`src/rtl/hdlc_packet_deframer_pkg.sv`:
```
// Shared constants, state type and CRC helper for the HDLC packet deframer.
// Optional CRC-8 check is enabled by defining HDLC_DEFRAMER_CRC_EN.
package hdlc_packet_deframer_pkg;

   localparam logic [7:0] HDLC_FLAG = 8'h7E;
   localparam logic [7:0] HDLC_ESC  = 8'h7D;
   localparam logic [7:0] HDLC_XOR  = 8'h20;

   typedef enum logic [2:0] {
      ST_HUNT,
      ST_DEST,
      ST_PAYLOAD,
`ifdef HDLC_DEFRAMER_CRC_EN
      ST_CRC,
`endif
      ST_TAIL
   } dfr_state_e;

`ifdef HDLC_DEFRAMER_CRC_EN
   // CRC-8, poly 0x07, MSB first: fold one byte into the running remainder.
   function automatic logic [7:0] crc8_next(input logic [7:0] crc, input logic [7:0] din);
      logic [7:0] c;
      c = crc ^ din;
      for (int i = 0; i < 8; i++) begin
         c = c[7] ? ((c << 1) ^ 8'h07) : (c << 1);
      end
      return c;
   endfunction
`endif

endpackage

```
`src/rtl/hdlc_packet_deframer_if.sv`:
```
// Byte-stream input and packet output handshake bundle of the deframer.
interface hdlc_packet_deframer_if #(
   parameter int unsigned PAYLOAD_BYTES = 4
);
   localparam int unsigned DATA_W = 8 * PAYLOAD_BYTES;

   logic [7:0]        in_byte;
   logic              in_valid;
   logic              in_ready;
   logic [7:0]        out_dest;
   logic [DATA_W-1:0] out_data;
   logic              out_valid;
   logic              out_ready;

   modport slave (
      input  in_byte, in_valid, out_ready,
      output in_ready, out_dest, out_data, out_valid
   );

   modport master (
      output in_byte, in_valid, out_ready,
      input  in_ready, out_dest, out_data, out_valid
   );
endinterface

```
`src/rtl/hdlc_packet_deframer_pkt_fifo.sv`:
```
// Parametrised-width first-word-fall-through FIFO with registered full/empty
// flags; full_nxt_c exposes the flag value that the next edge will load.
module pkt_fifo #(
   parameter int unsigned WIDTH = 8,
   parameter int unsigned DEPTH = 4
) (
   input  logic             clk,
   input  logic             rst,
   input  logic             push,
   input  logic [WIDTH-1:0] din,
   input  logic             pop,
   output logic [WIDTH-1:0] dout,
   output logic             full,
   output logic             empty,
   output logic             full_nxt_c
);
   localparam int unsigned AW = $clog2(DEPTH);
   localparam int unsigned CW = AW + 1;

   logic [WIDTH-1:0] mem_q [DEPTH];
   logic [WIDTH-1:0] mem_d [DEPTH];
   logic [AW-1:0]    wr_q, wr_d, rd_q, rd_d;
   logic [CW-1:0]    cnt_q, cnt_d;
   logic             full_q, full_d, empty_q, empty_d;
   logic             push_ok, pop_ok;

   always_comb begin
      mem_d   = mem_q;
      wr_d    = wr_q;
      rd_d    = rd_q;
      cnt_d   = cnt_q;
      push_ok = push && !full_q;
      pop_ok  = pop && !empty_q;
      if (push_ok) begin
         mem_d[wr_q] = din;
         wr_d        = wr_q + AW'(1);
      end
      if (pop_ok) begin
         rd_d = rd_q + AW'(1);
      end
      case ({push_ok, pop_ok})
         2'b10:   cnt_d = cnt_q + CW'(1);
         2'b01:   cnt_d = cnt_q - CW'(1);
         default: cnt_d = cnt_q;
      endcase
      full_d  = (cnt_d == CW'(DEPTH));
      empty_d = (cnt_d == '0);
   end

   always_ff @(posedge clk or posedge rst) begin
      if (rst) begin
         for (int i = 0; i < DEPTH; i++) mem_q[i] <= '0;
         wr_q    <= '0;
         rd_q    <= '0;
         cnt_q   <= '0;
         full_q  <= 1'b0;
         empty_q <= 1'b1;
      end else begin
         mem_q   <= mem_d;
         wr_q    <= wr_d;
         rd_q    <= rd_d;
         cnt_q   <= cnt_d;
         full_q  <= full_d;
         empty_q <= empty_d;
      end
   end

   assign dout       = mem_q[rd_q];
   assign full       = full_q;
   assign empty      = empty_q;
   assign full_nxt_c = full_d;

endmodule

```
`src/rtl/hdlc_packet_deframer.sv`:
```
// Flag-delimited, byte-stuffed stream deframer feeding a packet FIFO.
// Define HDLC_DEFRAMER_CRC_EN to expect and check a trailing CRC-8 byte.
module hdlc_packet_deframer
   import hdlc_packet_deframer_pkg::*;
#(
   parameter int unsigned PAYLOAD_BYTES = 4,
   parameter int unsigned FIFO_DEPTH    = 4
) (
   input  logic                        clk,
   input  logic                        rst,
   hdlc_packet_deframer_if.slave       bus,
   output logic                        err_len,
   output logic                        err_esc,
   output logic                        err_crc,
   output logic [15:0]                 drop_count
);
   localparam int unsigned DATA_W = 8 * PAYLOAD_BYTES;
   localparam int unsigned PKT_W  = DATA_W + 8;
   localparam int unsigned CNT_W  = (PAYLOAD_BYTES > 1) ? $clog2(PAYLOAD_BYTES) : 1;
   localparam logic [CNT_W-1:0] LAST_CNT = CNT_W'(PAYLOAD_BYTES - 1);

   dfr_state_e        state_q, state_d;
   logic              esc_q, esc_d;
   logic [CNT_W-1:0]  cnt_q, cnt_d;
   logic [7:0]        dest_q, dest_d;
   logic [DATA_W-1:0] data_q, data_d;
   logic              err_len_q, err_len_d;
   logic              err_esc_q, err_esc_d;
   logic [15:0]       drop_q, drop_d;
   logic              in_ready_q, in_ready_d;
`ifdef HDLC_DEFRAMER_CRC_EN
   logic [7:0]        crc_q, crc_d;
   logic              crc_bad_q, crc_bad_d;
   logic              err_crc_q, err_crc_d;
`endif

   logic              accept_c, is_flag_c, is_esc_c, push_c, drop_c;
   logic [7:0]        dbyte_c;
   logic [PKT_W-1:0]  fifo_dout;
   logic              fifo_full, fifo_empty, fifo_full_nxt_c;

   // Frame parser: destuffing, field extraction and error classification.
   always_comb begin
      state_d    = state_q;
      esc_d      = esc_q;
      cnt_d      = cnt_q;
      dest_d     = dest_q;
      data_d     = data_q;
      err_len_d  = 1'b0;
      err_esc_d  = 1'b0;
      drop_d     = drop_q;
      push_c     = 1'b0;
      drop_c     = 1'b0;
      in_ready_d = !fifo_full_nxt_c;
      accept_c   = bus.in_valid && in_ready_q && !fifo_full;
      is_flag_c  = (bus.in_byte == HDLC_FLAG);
      is_esc_c   = (bus.in_byte == HDLC_ESC);
      dbyte_c    = esc_q ? (bus.in_byte ^ HDLC_XOR) : bus.in_byte;
`ifdef HDLC_DEFRAMER_CRC_EN
      crc_d      = crc_q;
      crc_bad_d  = crc_bad_q;
      err_crc_d  = 1'b0;
`endif

      if (accept_c) begin
         if (state_q == ST_HUNT) begin
            esc_d = 1'b0;
            if (is_flag_c) state_d = ST_DEST;
         end else if (is_flag_c) begin
            esc_d   = 1'b0;
            state_d = ST_DEST;
            if (esc_q) begin
               err_esc_d = 1'b1;
               drop_c    = 1'b1;
            end else begin
               case (state_q)
                  ST_PAYLOAD: begin
                     err_len_d = 1'b1;
                     drop_c    = 1'b1;
                  end
`ifdef HDLC_DEFRAMER_CRC_EN
                  ST_CRC: begin
                     err_len_d = 1'b1;
                     drop_c    = 1'b1;
                  end
                  ST_TAIL: begin
                     if (crc_bad_q) begin
                        err_crc_d = 1'b1;
                        drop_c    = 1'b1;
                     end else begin
                        push_c = 1'b1;
                     end
                  end
`else
                  ST_TAIL: push_c = 1'b1;
`endif
                  default: ;
               endcase
            end
         end else if (is_esc_c && !esc_q) begin
            esc_d = 1'b1;
         end else if (is_esc_c) begin
            esc_d     = 1'b0;
            err_esc_d = 1'b1;
            drop_c    = 1'b1;
            state_d   = ST_HUNT;
         end else begin
            esc_d = 1'b0;
            case (state_q)
               ST_DEST: begin
                  dest_d  = dbyte_c;
                  cnt_d   = '0;
                  state_d = ST_PAYLOAD;
`ifdef HDLC_DEFRAMER_CRC_EN
                  crc_d   = crc8_next(8'h00, dbyte_c);
`endif
               end
               ST_PAYLOAD: begin
                  data_d = DATA_W'({data_q, dbyte_c});
`ifdef HDLC_DEFRAMER_CRC_EN
                  crc_d  = crc8_next(crc_q, dbyte_c);
`endif
                  if (cnt_q == LAST_CNT) begin
                     cnt_d = '0;
`ifdef HDLC_DEFRAMER_CRC_EN
                     state_d = ST_CRC;
`else
                     state_d = ST_TAIL;
`endif
                  end else begin
                     cnt_d = cnt_q + CNT_W'(1);
                  end
               end
`ifdef HDLC_DEFRAMER_CRC_EN
               ST_CRC: begin
                  crc_bad_d = (dbyte_c != crc_q);
                  state_d   = ST_TAIL;
               end
`endif
               ST_TAIL: begin
                  err_len_d = 1'b1;
                  drop_c    = 1'b1;
                  state_d   = ST_HUNT;
               end
               default: ;
            endcase
         end
      end

      if (drop_c && (drop_q != 16'hFFFF)) begin
         drop_d = drop_q + 16'd1;
      end
   end

   always_ff @(posedge clk or posedge rst) begin
      if (rst) begin
         state_q    <= ST_HUNT;
         esc_q      <= 1'b0;
         cnt_q      <= '0;
         dest_q     <= '0;
         data_q     <= '0;
         err_len_q  <= 1'b0;
         err_esc_q  <= 1'b0;
         drop_q     <= '0;
         in_ready_q <= 1'b0;
`ifdef HDLC_DEFRAMER_CRC_EN
         crc_q      <= '0;
         crc_bad_q  <= 1'b0;
         err_crc_q  <= 1'b0;
`endif
      end else begin
         state_q    <= state_d;
         esc_q      <= esc_d;
         cnt_q      <= cnt_d;
         dest_q     <= dest_d;
         data_q     <= data_d;
         err_len_q  <= err_len_d;
         err_esc_q  <= err_esc_d;
         drop_q     <= drop_d;
         in_ready_q <= in_ready_d;
`ifdef HDLC_DEFRAMER_CRC_EN
         crc_q      <= crc_d;
         crc_bad_q  <= crc_bad_d;
         err_crc_q  <= err_crc_d;
`endif
      end
   end

   pkt_fifo #(
      .WIDTH (PKT_W),
      .DEPTH (FIFO_DEPTH)
   ) u_fifo (
      .clk        (clk),
      .rst        (rst),
      .push       (push_c),
      .din        ({dest_q, data_q}),
      .pop        (bus.out_ready && !fifo_empty),
      .dout       (fifo_dout),
      .full       (fifo_full),
      .empty      (fifo_empty),
      .full_nxt_c (fifo_full_nxt_c)
   );

   assign bus.in_ready  = in_ready_q;
   assign bus.out_valid = !fifo_empty;
   assign bus.out_dest  = fifo_dout[PKT_W-1 -: 8];
   assign bus.out_data  = fifo_dout[DATA_W-1:0];
   assign err_len       = err_len_q;
   assign err_esc       = err_esc_q;
   assign drop_count    = drop_q;
`ifdef HDLC_DEFRAMER_CRC_EN
   assign err_crc       = err_crc_q;
`else
   assign err_crc       = 1'b0;
`endif

endmodule

```
`src/flat_wrapper.sv`:
```
// flat-port wrapper written by rule: the top's interface ports become plain ports
module hdlc_packet_deframer_flat import hdlc_packet_deframer_pkg::*;
#(
   parameter int unsigned PAYLOAD_BYTES = 4,
   parameter int unsigned FIFO_DEPTH    = 4
)
  (clk, rst, err_len, err_esc, err_crc, drop_count, bus_in_byte, bus_in_valid, bus_out_ready, bus_in_ready, bus_out_dest, bus_out_data, bus_out_valid);
  hdlc_packet_deframer_if #(.PAYLOAD_BYTES(PAYLOAD_BYTES)) bus_i ();
  input  logic clk;
  input  logic rst;
  output logic err_len;
  output logic err_esc;
  output logic err_crc;
  output logic [15:0] drop_count;
  input wire logic [$bits(bus_i.in_byte)-1:0] bus_in_byte;
  input wire logic [$bits(bus_i.in_valid)-1:0] bus_in_valid;
  input wire logic [$bits(bus_i.out_ready)-1:0] bus_out_ready;
  output wire logic [$bits(bus_i.in_ready)-1:0] bus_in_ready;
  output wire logic [$bits(bus_i.out_dest)-1:0] bus_out_dest;
  output wire logic [$bits(bus_i.out_data)-1:0] bus_out_data;
  output wire logic [$bits(bus_i.out_valid)-1:0] bus_out_valid;
  assign bus_i.in_byte = bus_in_byte;
  assign bus_i.in_valid = bus_in_valid;
  assign bus_i.out_ready = bus_out_ready;
  assign bus_in_ready = bus_i.in_ready;
  assign bus_out_dest = bus_i.out_dest;
  assign bus_out_data = bus_i.out_data;
  assign bus_out_valid = bus_i.out_valid;
  hdlc_packet_deframer #(.PAYLOAD_BYTES(PAYLOAD_BYTES), .FIFO_DEPTH(FIFO_DEPTH)) u_core (.clk(clk), .rst(rst), .bus(bus_i), .err_len(err_len), .err_esc(err_esc), .err_crc(err_crc), .drop_count(drop_count));
endmodule
```
`config.mk`:
```
export PLATFORM = asap7
export DESIGN_NAME = hdlc_packet_deframer_flat
export DESIGN_NICKNAME = d
export VERILOG_FILES = /design/src/rtl/hdlc_packet_deframer_pkg.sv /design/src/rtl/hdlc_packet_deframer_if.sv /design/src/rtl/hdlc_packet_deframer_pkt_fifo.sv /design/src/rtl/hdlc_packet_deframer.sv /design/src/flat_wrapper.sv
export SDC_FILE = /design/constraint.sdc
export NUM_CORES = 1
export LEC_CHECK = 0
export ABC_CLOCK_PERIOD_IN_PS = 2280
export BUFFER_PORTS_ARGS = -buffer_cell BUFx4_ASAP7_75t_R
export CAP_MARGIN = 10
export CORE_ASPECT_RATIO = 0.6
export CORE_MARGIN = 1.5
export CORE_UTILIZATION = 38
export CORNER = TC
export CTS_BUF_LIST = BUFx8_ASAP7_75t_R
export CTS_CLUSTER_SIZE = 28
export DETAILED_ROUTE_END_ITERATION = 7
export GPL_TIMING_DRIVEN = 0
export PLACE_DENSITY = 0.58
export SLEW_MARGIN = 20
export SYNTH_ARGS = -nofsm -noshare
export SYNTH_HDL_FRONTEND = slang
export SYNTH_SLANG_ARGS = --single-unit
```
`constraint.sdc`:
```
# times in ps, capacitances in fF
create_clock -name clk -period 2280 [get_ports clk]
set_clock_uncertainty 5 [all_clocks]
set_input_delay 228 -clock clk [delete_from_list [all_inputs] [get_ports clk]]
set_output_delay 228 -clock clk [all_outputs]
set_load 1 [all_outputs]
```
# Word-level counts from Yosys, hierarchy flattened
# Cells that the tools add are included.
[totals]
inputBits = 12
word_cells = 111
ff_bits = 234
[op_classes]
bitwise_logic = 7
n_mux = 44
add_sub_neg = 6
n_eq_ne = 13
n_lt_le_gt_ge = 3
n_reduce_logical = 20
[ops]
columns = ["cell", "n"]
rows = [
  ["160-bit bitwise mux", 1],
  ["40-bit two-way mux", 3],
  ["40-bit binary-select mux with 2-bit select", 1],
  ["40-bit demux with 2-bit select", 1],
  ["1-bit two-way mux", 27],
  ["3-bit two-way mux", 6],
  ["6-bit AND reduction", 3],
  ["16-bit by 1-bit adder with 16-bit output (second input constant)", 1],
  ["8-bit by 7-bit == test with 1-bit output (second input constant)", 2],
  ["16-bit inequality test (second input constant)", 1],
  ["3-bit one-hot mux with 3 select lines", 1],
  ["1-bit logical AND", 8],
  ["2-bit by 1-bit adder with 2-bit output (second input constant)", 3],
  ["3-bit by 2-bit == test with 1-bit output (second input constant)", 2],
  ["3-bit >= comparator (second input constant)", 2],
  ["3-bit zero test", 2],
  ["6-bit two-way mux", 1],
  ["2-bit inverter with 3-bit output", 2],
  ["3-bit one-hot mux with 2 select lines", 1],
  ["1-bit inverter", 5],
  ["5-bit AND reduction", 1],
  ["5-bit nonzero test", 1],
  ["2-bit == test (second input constant)", 2],
  ["1-bit zero test", 4],
  ["11 further kinds", 12],
]

# Depth between registers and ports, before layout
[depth]
depth_word = 11
depth_mapped = 8
mapped_depth_nobuf = 6

# Hierarchy
# Synthesis repeated with hierarchy kept, for this count alone.
[hier_totals]
hier_cells = 1202
area_unflattened_um2 = 174.144
[by_module_without_submodules]
columns = ["module", "seq_area_each_um2", "area_each_um2", "instances", "cells_per_inst"]
rows = [
  ["pkt_fifo", 64.065, 127.254, 1, 873],
  ["hdlc_packet_deframer", 24.261, 46.889, 1, 329],
]

# Worst setup path after synthesis
# OpenSTA, ideal clock, no wires.
[synth_timing]
kind = "input to register"
startpoint = "input bus_in_byte[0]"
endpoint = "register u_core.drop_q[6] (netlist: u_core.drop_count[6])"
t_required_ps = 2249.5
path_stages = 7
path_slack_ps = 1793.9
setup_ps = 25.5
t_arrival_ps = 455.7
cell_sequence = "XNOR2x1 -> OR5x1 -> AO32x1 -> OR3x2 -> BUFx6f -> OR3x1 -> XNOR2x1"
[synth_via]
elab_chain_len = 7
elab_cells_between_ends = 9
cone_classes = "eq/ne (2); mux (5); reduce/logical (2)"
[synth_lines]
columns = ["element", "line_no", "text"]
rows = [
  ["start: declaration", "flat_wrapper.sv:15", "input wire logic [$bits(bus_i.in_byte)-1:0] bus_in_byte;"],
  ["8-bit by 7-bit == test with 1-bit output", "hdlc_packet_deframer.sv:57", "is_esc_c = (bus.in_byte == HDLC_ESC);"],
  ["1-bit two-way mux or 1-bit logical AND (tied branches)", "hdlc_packet_deframer.sv:102, hdlc_packet_deframer.sv:100", ""],
  ["1-bit two-way mux", "hdlc_packet_deframer.sv:100", "end else if (is_esc_c && !esc_q) begin"],
  ["1-bit two-way mux (*)", "hdlc_packet_deframer.sv:69", "end else if (is_flag_c) begin"],
  ["1-bit two-way mux (*)", "hdlc_packet_deframer.sv:66", "if (state_q == ST_HUNT) begin"],
  ["1-bit two-way mux (*)", "hdlc_packet_deframer.sv:65", "if (accept_c) begin"],
  ["1-bit logical AND (*)", "hdlc_packet_deframer.sv:150", "if (drop_c && (drop_q != 16'hFFFF)) begin"],
  ["end signal: assignment", "hdlc_packet_deframer.sv:179", "drop_q <= drop_d;"],
  ["end: declaration", "hdlc_packet_deframer.sv:29", "logic [15:0] drop_q, drop_d;"],
]
# Mark *: on every way between the ends. The rest lies on a longest branch, timed or not.
# A chain may end at the register's enable or synchronous reset.

# Worst setup path in the final report
[layout_timing]
startpoint = "register u_core.u_fifo.rd_q[0]"
endpoint = "output bus_out_data[0]"
[layout_via]
elab_chain_len = 4
[layout_lines]
columns = ["element", "line_no", "text"]
rows = [
  ["start: declaration", "hdlc_packet_deframer_pkt_fifo.sv:22", "logic [AW-1:0] wr_q, wr_d, rd_q, rd_d;"],
  ["start signal: assignment", "hdlc_packet_deframer_pkt_fifo.sv:61", "rd_q <= rd_d;"],
  ["2-bit inverter with 3-bit output (not written as such)", "hdlc_packet_deframer_pkt_fifo.sv:68", "assign dout = mem_q[rd_q];"],
  ["40-bit binary-select mux with 2-bit select", "hdlc_packet_deframer_pkt_fifo.sv:68", ""],
  ["40-bit two-way mux (not written as such) (2 in series)", "hdlc_packet_deframer_pkt_fifo.sv:68", ""],
  ["end: declaration", "flat_wrapper.sv:20", "output wire logic [$bits(bus_i.out_data)-1:0] bus_out_data;"],
]
# No other way between the ends. The select of a mux whose other input is x is not followed.

==> run metrics <==
Power Density ~2100 nW/µm²; DR iter-0 viols 209; FMAX approximately 1700 MHz; DP Area 199 µm²; Via density approximately 7; WP data arrival about 360 ps; status finished, final reports clean; first-pass GRT wire length 6030 µm; DP HPWL around 2700 µm; Rel. slew slack approximately 67%; sequential power share a little under a third; Sw Share between 30% and 40%; routed length on M2 ~1800 µm; vias in the first global route around 11,000; M3 WL post-DR between 1500 and 2000 µm; RSZ-0062 raised after global routing false; Worst setup EP type output pin; post-route cell area 207 µm²; YS warnings 1; Setup Buffers After CTS 0; Routed WL roughly 4000 µm; diode count 0; RePlAce Congestion between 0.5 and 0.6; Comb pwr share about 45%; R2R depth 7; Tmin final roughly 590 ps; Hold Path Sink u_core.drop_count[15]$_DFFE_PP0P_; CP required between 2000 and 2500 ps; via count 11,800; WHS Path Cells 1; crit-path max FO 10; Area growth, synth to finish 18.0%; Die Width about 30 µm; DRC 0; nets@finish about 1,500; DR pass1 iterations 4; H-tree level count 1; # hold bufs at CTS 0; Startpoint Class flop; Final ANT Viol Nets 0; Total GRT Usage 7.89%; wire per inst 2.29 µm; fraction of layout cells with a size suffix above 1 between 30 and 40%; total negative slack 0 ps; synthesized area 175 µm²; placed cells 1,659; clk root buf BUFx8; sequential-to-total area share from yosys stat about half; Num CTS Buffers 28; Starting Density roughly 38%; count of cell types in the netlist 30; Reg2Reg Setup Slack around 1900 ps; most frequent cells in the layout 233 x DFFASRHQNx1, 233 x TIEHIx1, 200 x AND2x2; HP Class reg2reg; CTS Buffer Depth 3; Hold Fails Final Rpt 0; Overflow after GRT 0; Synth top area share 50.4%; latest clock arrival within the worst-skew pair slightly below 90 ps; top cells by area, synth DFFASRHQNx1 50%, AOI21x1 12%, AND2x2 10%; Synth Register Bits around 230; clock group share of total power about a quarter; setup slack after layout 1687 ps; Max IR drop VDD between 0.5 and 0.6 mV; Avg Synthesized Cell Area about 0.15 µm²; clock transition at the registers of the reported paths about 16 ps; TritonCTS clock tree built; Rows 61; switching pwr 157 µW; r2r startpoint u_core.drop_count[1]$_DFFE_PP0P_; Post-Place Setup Slack between 1500 and 2000 ps; P_int around 280 µW; DIE AREA between 600 and 700 µm²; kind of critical path reg2out; final max-slew violation count 0; CTS sink cnt about 230; instance count of the mapped netlist about 1,200; top cell type by total area after synthesis DFFASRHQNx1; M4 routed WL 311 µm; part of the cycle the worst path needs roughly a quarter; Layout Cells excl Fill between 1,500 and 2,000; largest net degree at the start of global routing 45; Final setup viols 0; Worst-Margin Slew around 110 ps; Min-Delay Startpoint u_core.drop_count[15]$_DFFE_PP0P_; PortBufs 71; Die Y ~20 µm; static leakage between 0.15 and 0.2 µW; I/O pins between 70 and 80; post_cts resized 0; Final Power roughly 430 µW; RR Endpoint u_core.drop_count[3]$_DFFE_PP0P_; core box area 456 µm²; max-cap violations 0
## worst max-delay path, cell delays in order (launching register included)
cell and delay [ps]:
DFFASRHQNx1 55, BUFx2 35, BUFx2 42, BUFx2 42, OA211x2 38, AO21x1 27
BUFx4 29
## registers in the layout, indices dropped and copies added (netlist names), 2 cells and up
signal,flops
u_core.u_fifo.mem_q,160
u_core.data_q,32
u_core.drop_count,16
u_core.dest_q,8
u_core.u_fifo.cnt_q,3
u_core.cnt_q,2
u_core.state_q,2
u_core.u_fifo.rd_q,2
u_core.u_fifo.wr_q,2
## cells in the mapped netlist, drive strengths merged
master and instances:
AOI21 185, NAND2 70, AND3 10, BUF 111, OR4 10, AO31 1
OAI21 8, NOR2 46, AO21 89, OR2 4, OA21 21, TIELO 1
DFFASRHQN 233, INV 118, OA211 41, OR5 8, OAI22 1, AND4 3
AND5 1, AO32 1, OR3 14, TIEHI 1, AND2 200, XNOR2 19
NOR3 1
## layout make-up
type	instances	area, µm²
timing repair buffer	77	9.29
inverter	118	5.21
fill	2381	249
buffer	111	8.16
clock buffer	38	6.65
sequential	233	88.3
tie	234	10.2
tap	153	4.46
clock inverter	14	0.933
multi-input combinational	733	73.5
## worst max-delay path by stage
stage / endpoint / cells after the start / from / slack (ps)
after floorplan: u_core.u_fifo.empty$_DFF_PP1_ / 1 / rst / 1163
after global routing: bus_out_data[23] / 6 / u_core.u_fifo.rd_q[0]$_DFFE_PP0P_ / 1675
after CTS: bus_out_data[23] / 6 / u_core.u_fifo.rd_q[0]$_DFFE_PP0P_ / 1686
after global placement: u_core.u_fifo.empty$_DFF_PP1_ / 2 / rst / 883
final: bus_out_data[0] / 6 / u_core.u_fifo.rd_q[0]$_DFFE_PP0P_ / 1687
after detailed placement: u_core.u_fifo.mem_q[127]$_DFFE_PP0P_ / 8 / bus_in_byte[4] / 1734
## metrics by stage
stage | utilization, % | hold WS, ps
after floorplan | - | 51.8
after global placement | 43.2 | 55.4
after detailed placement | 43.7 | 55.5
after CTS | 45.3 | 55.3
after global routing | 45.3 | 56.5
final | 45.3 | 54.8
## per-layer routing
layer	up-vias	share of wire (%)	track usage [%]
M7	-	0	0
M2	6928	45	21.3
M4	91	7.9	1.97
M1	4286	-	-
M3	543	45	14.5
M5	0	1.8	1.06
M6	0	0	0
## kinds of logic (layout without fill, tap and decap cells)
kind of cell / Yosys count / in the layout / synth area share [%]
xor gates and xnor gates: 19 / 19 / 1.80
DFF: 233 / 233 / 50.4
and+or+nand+nor: 367 / 367 / 18.6
AOI/OAI and AO/OA: 347 / 347 / 21.5
buffers and inverters: 229 / 358 / 7.60
other: 2 / 234 / 0.0499
## power groups by stage
stage | logic [µW] | registers (µW) | clock network (µW)
3_5_place_dp | 197 | 141 | 0
6_report | 195 | 138 | 102
3_3_place_gp | 195 | 143 | 0
4_1_cts | 197 | 138 | 103
2_1_floorplan | 141 | 141 | 0
5_1_grt | 206 | 139 | 108
Note: power is estimated with default switching activity, not from simulation.
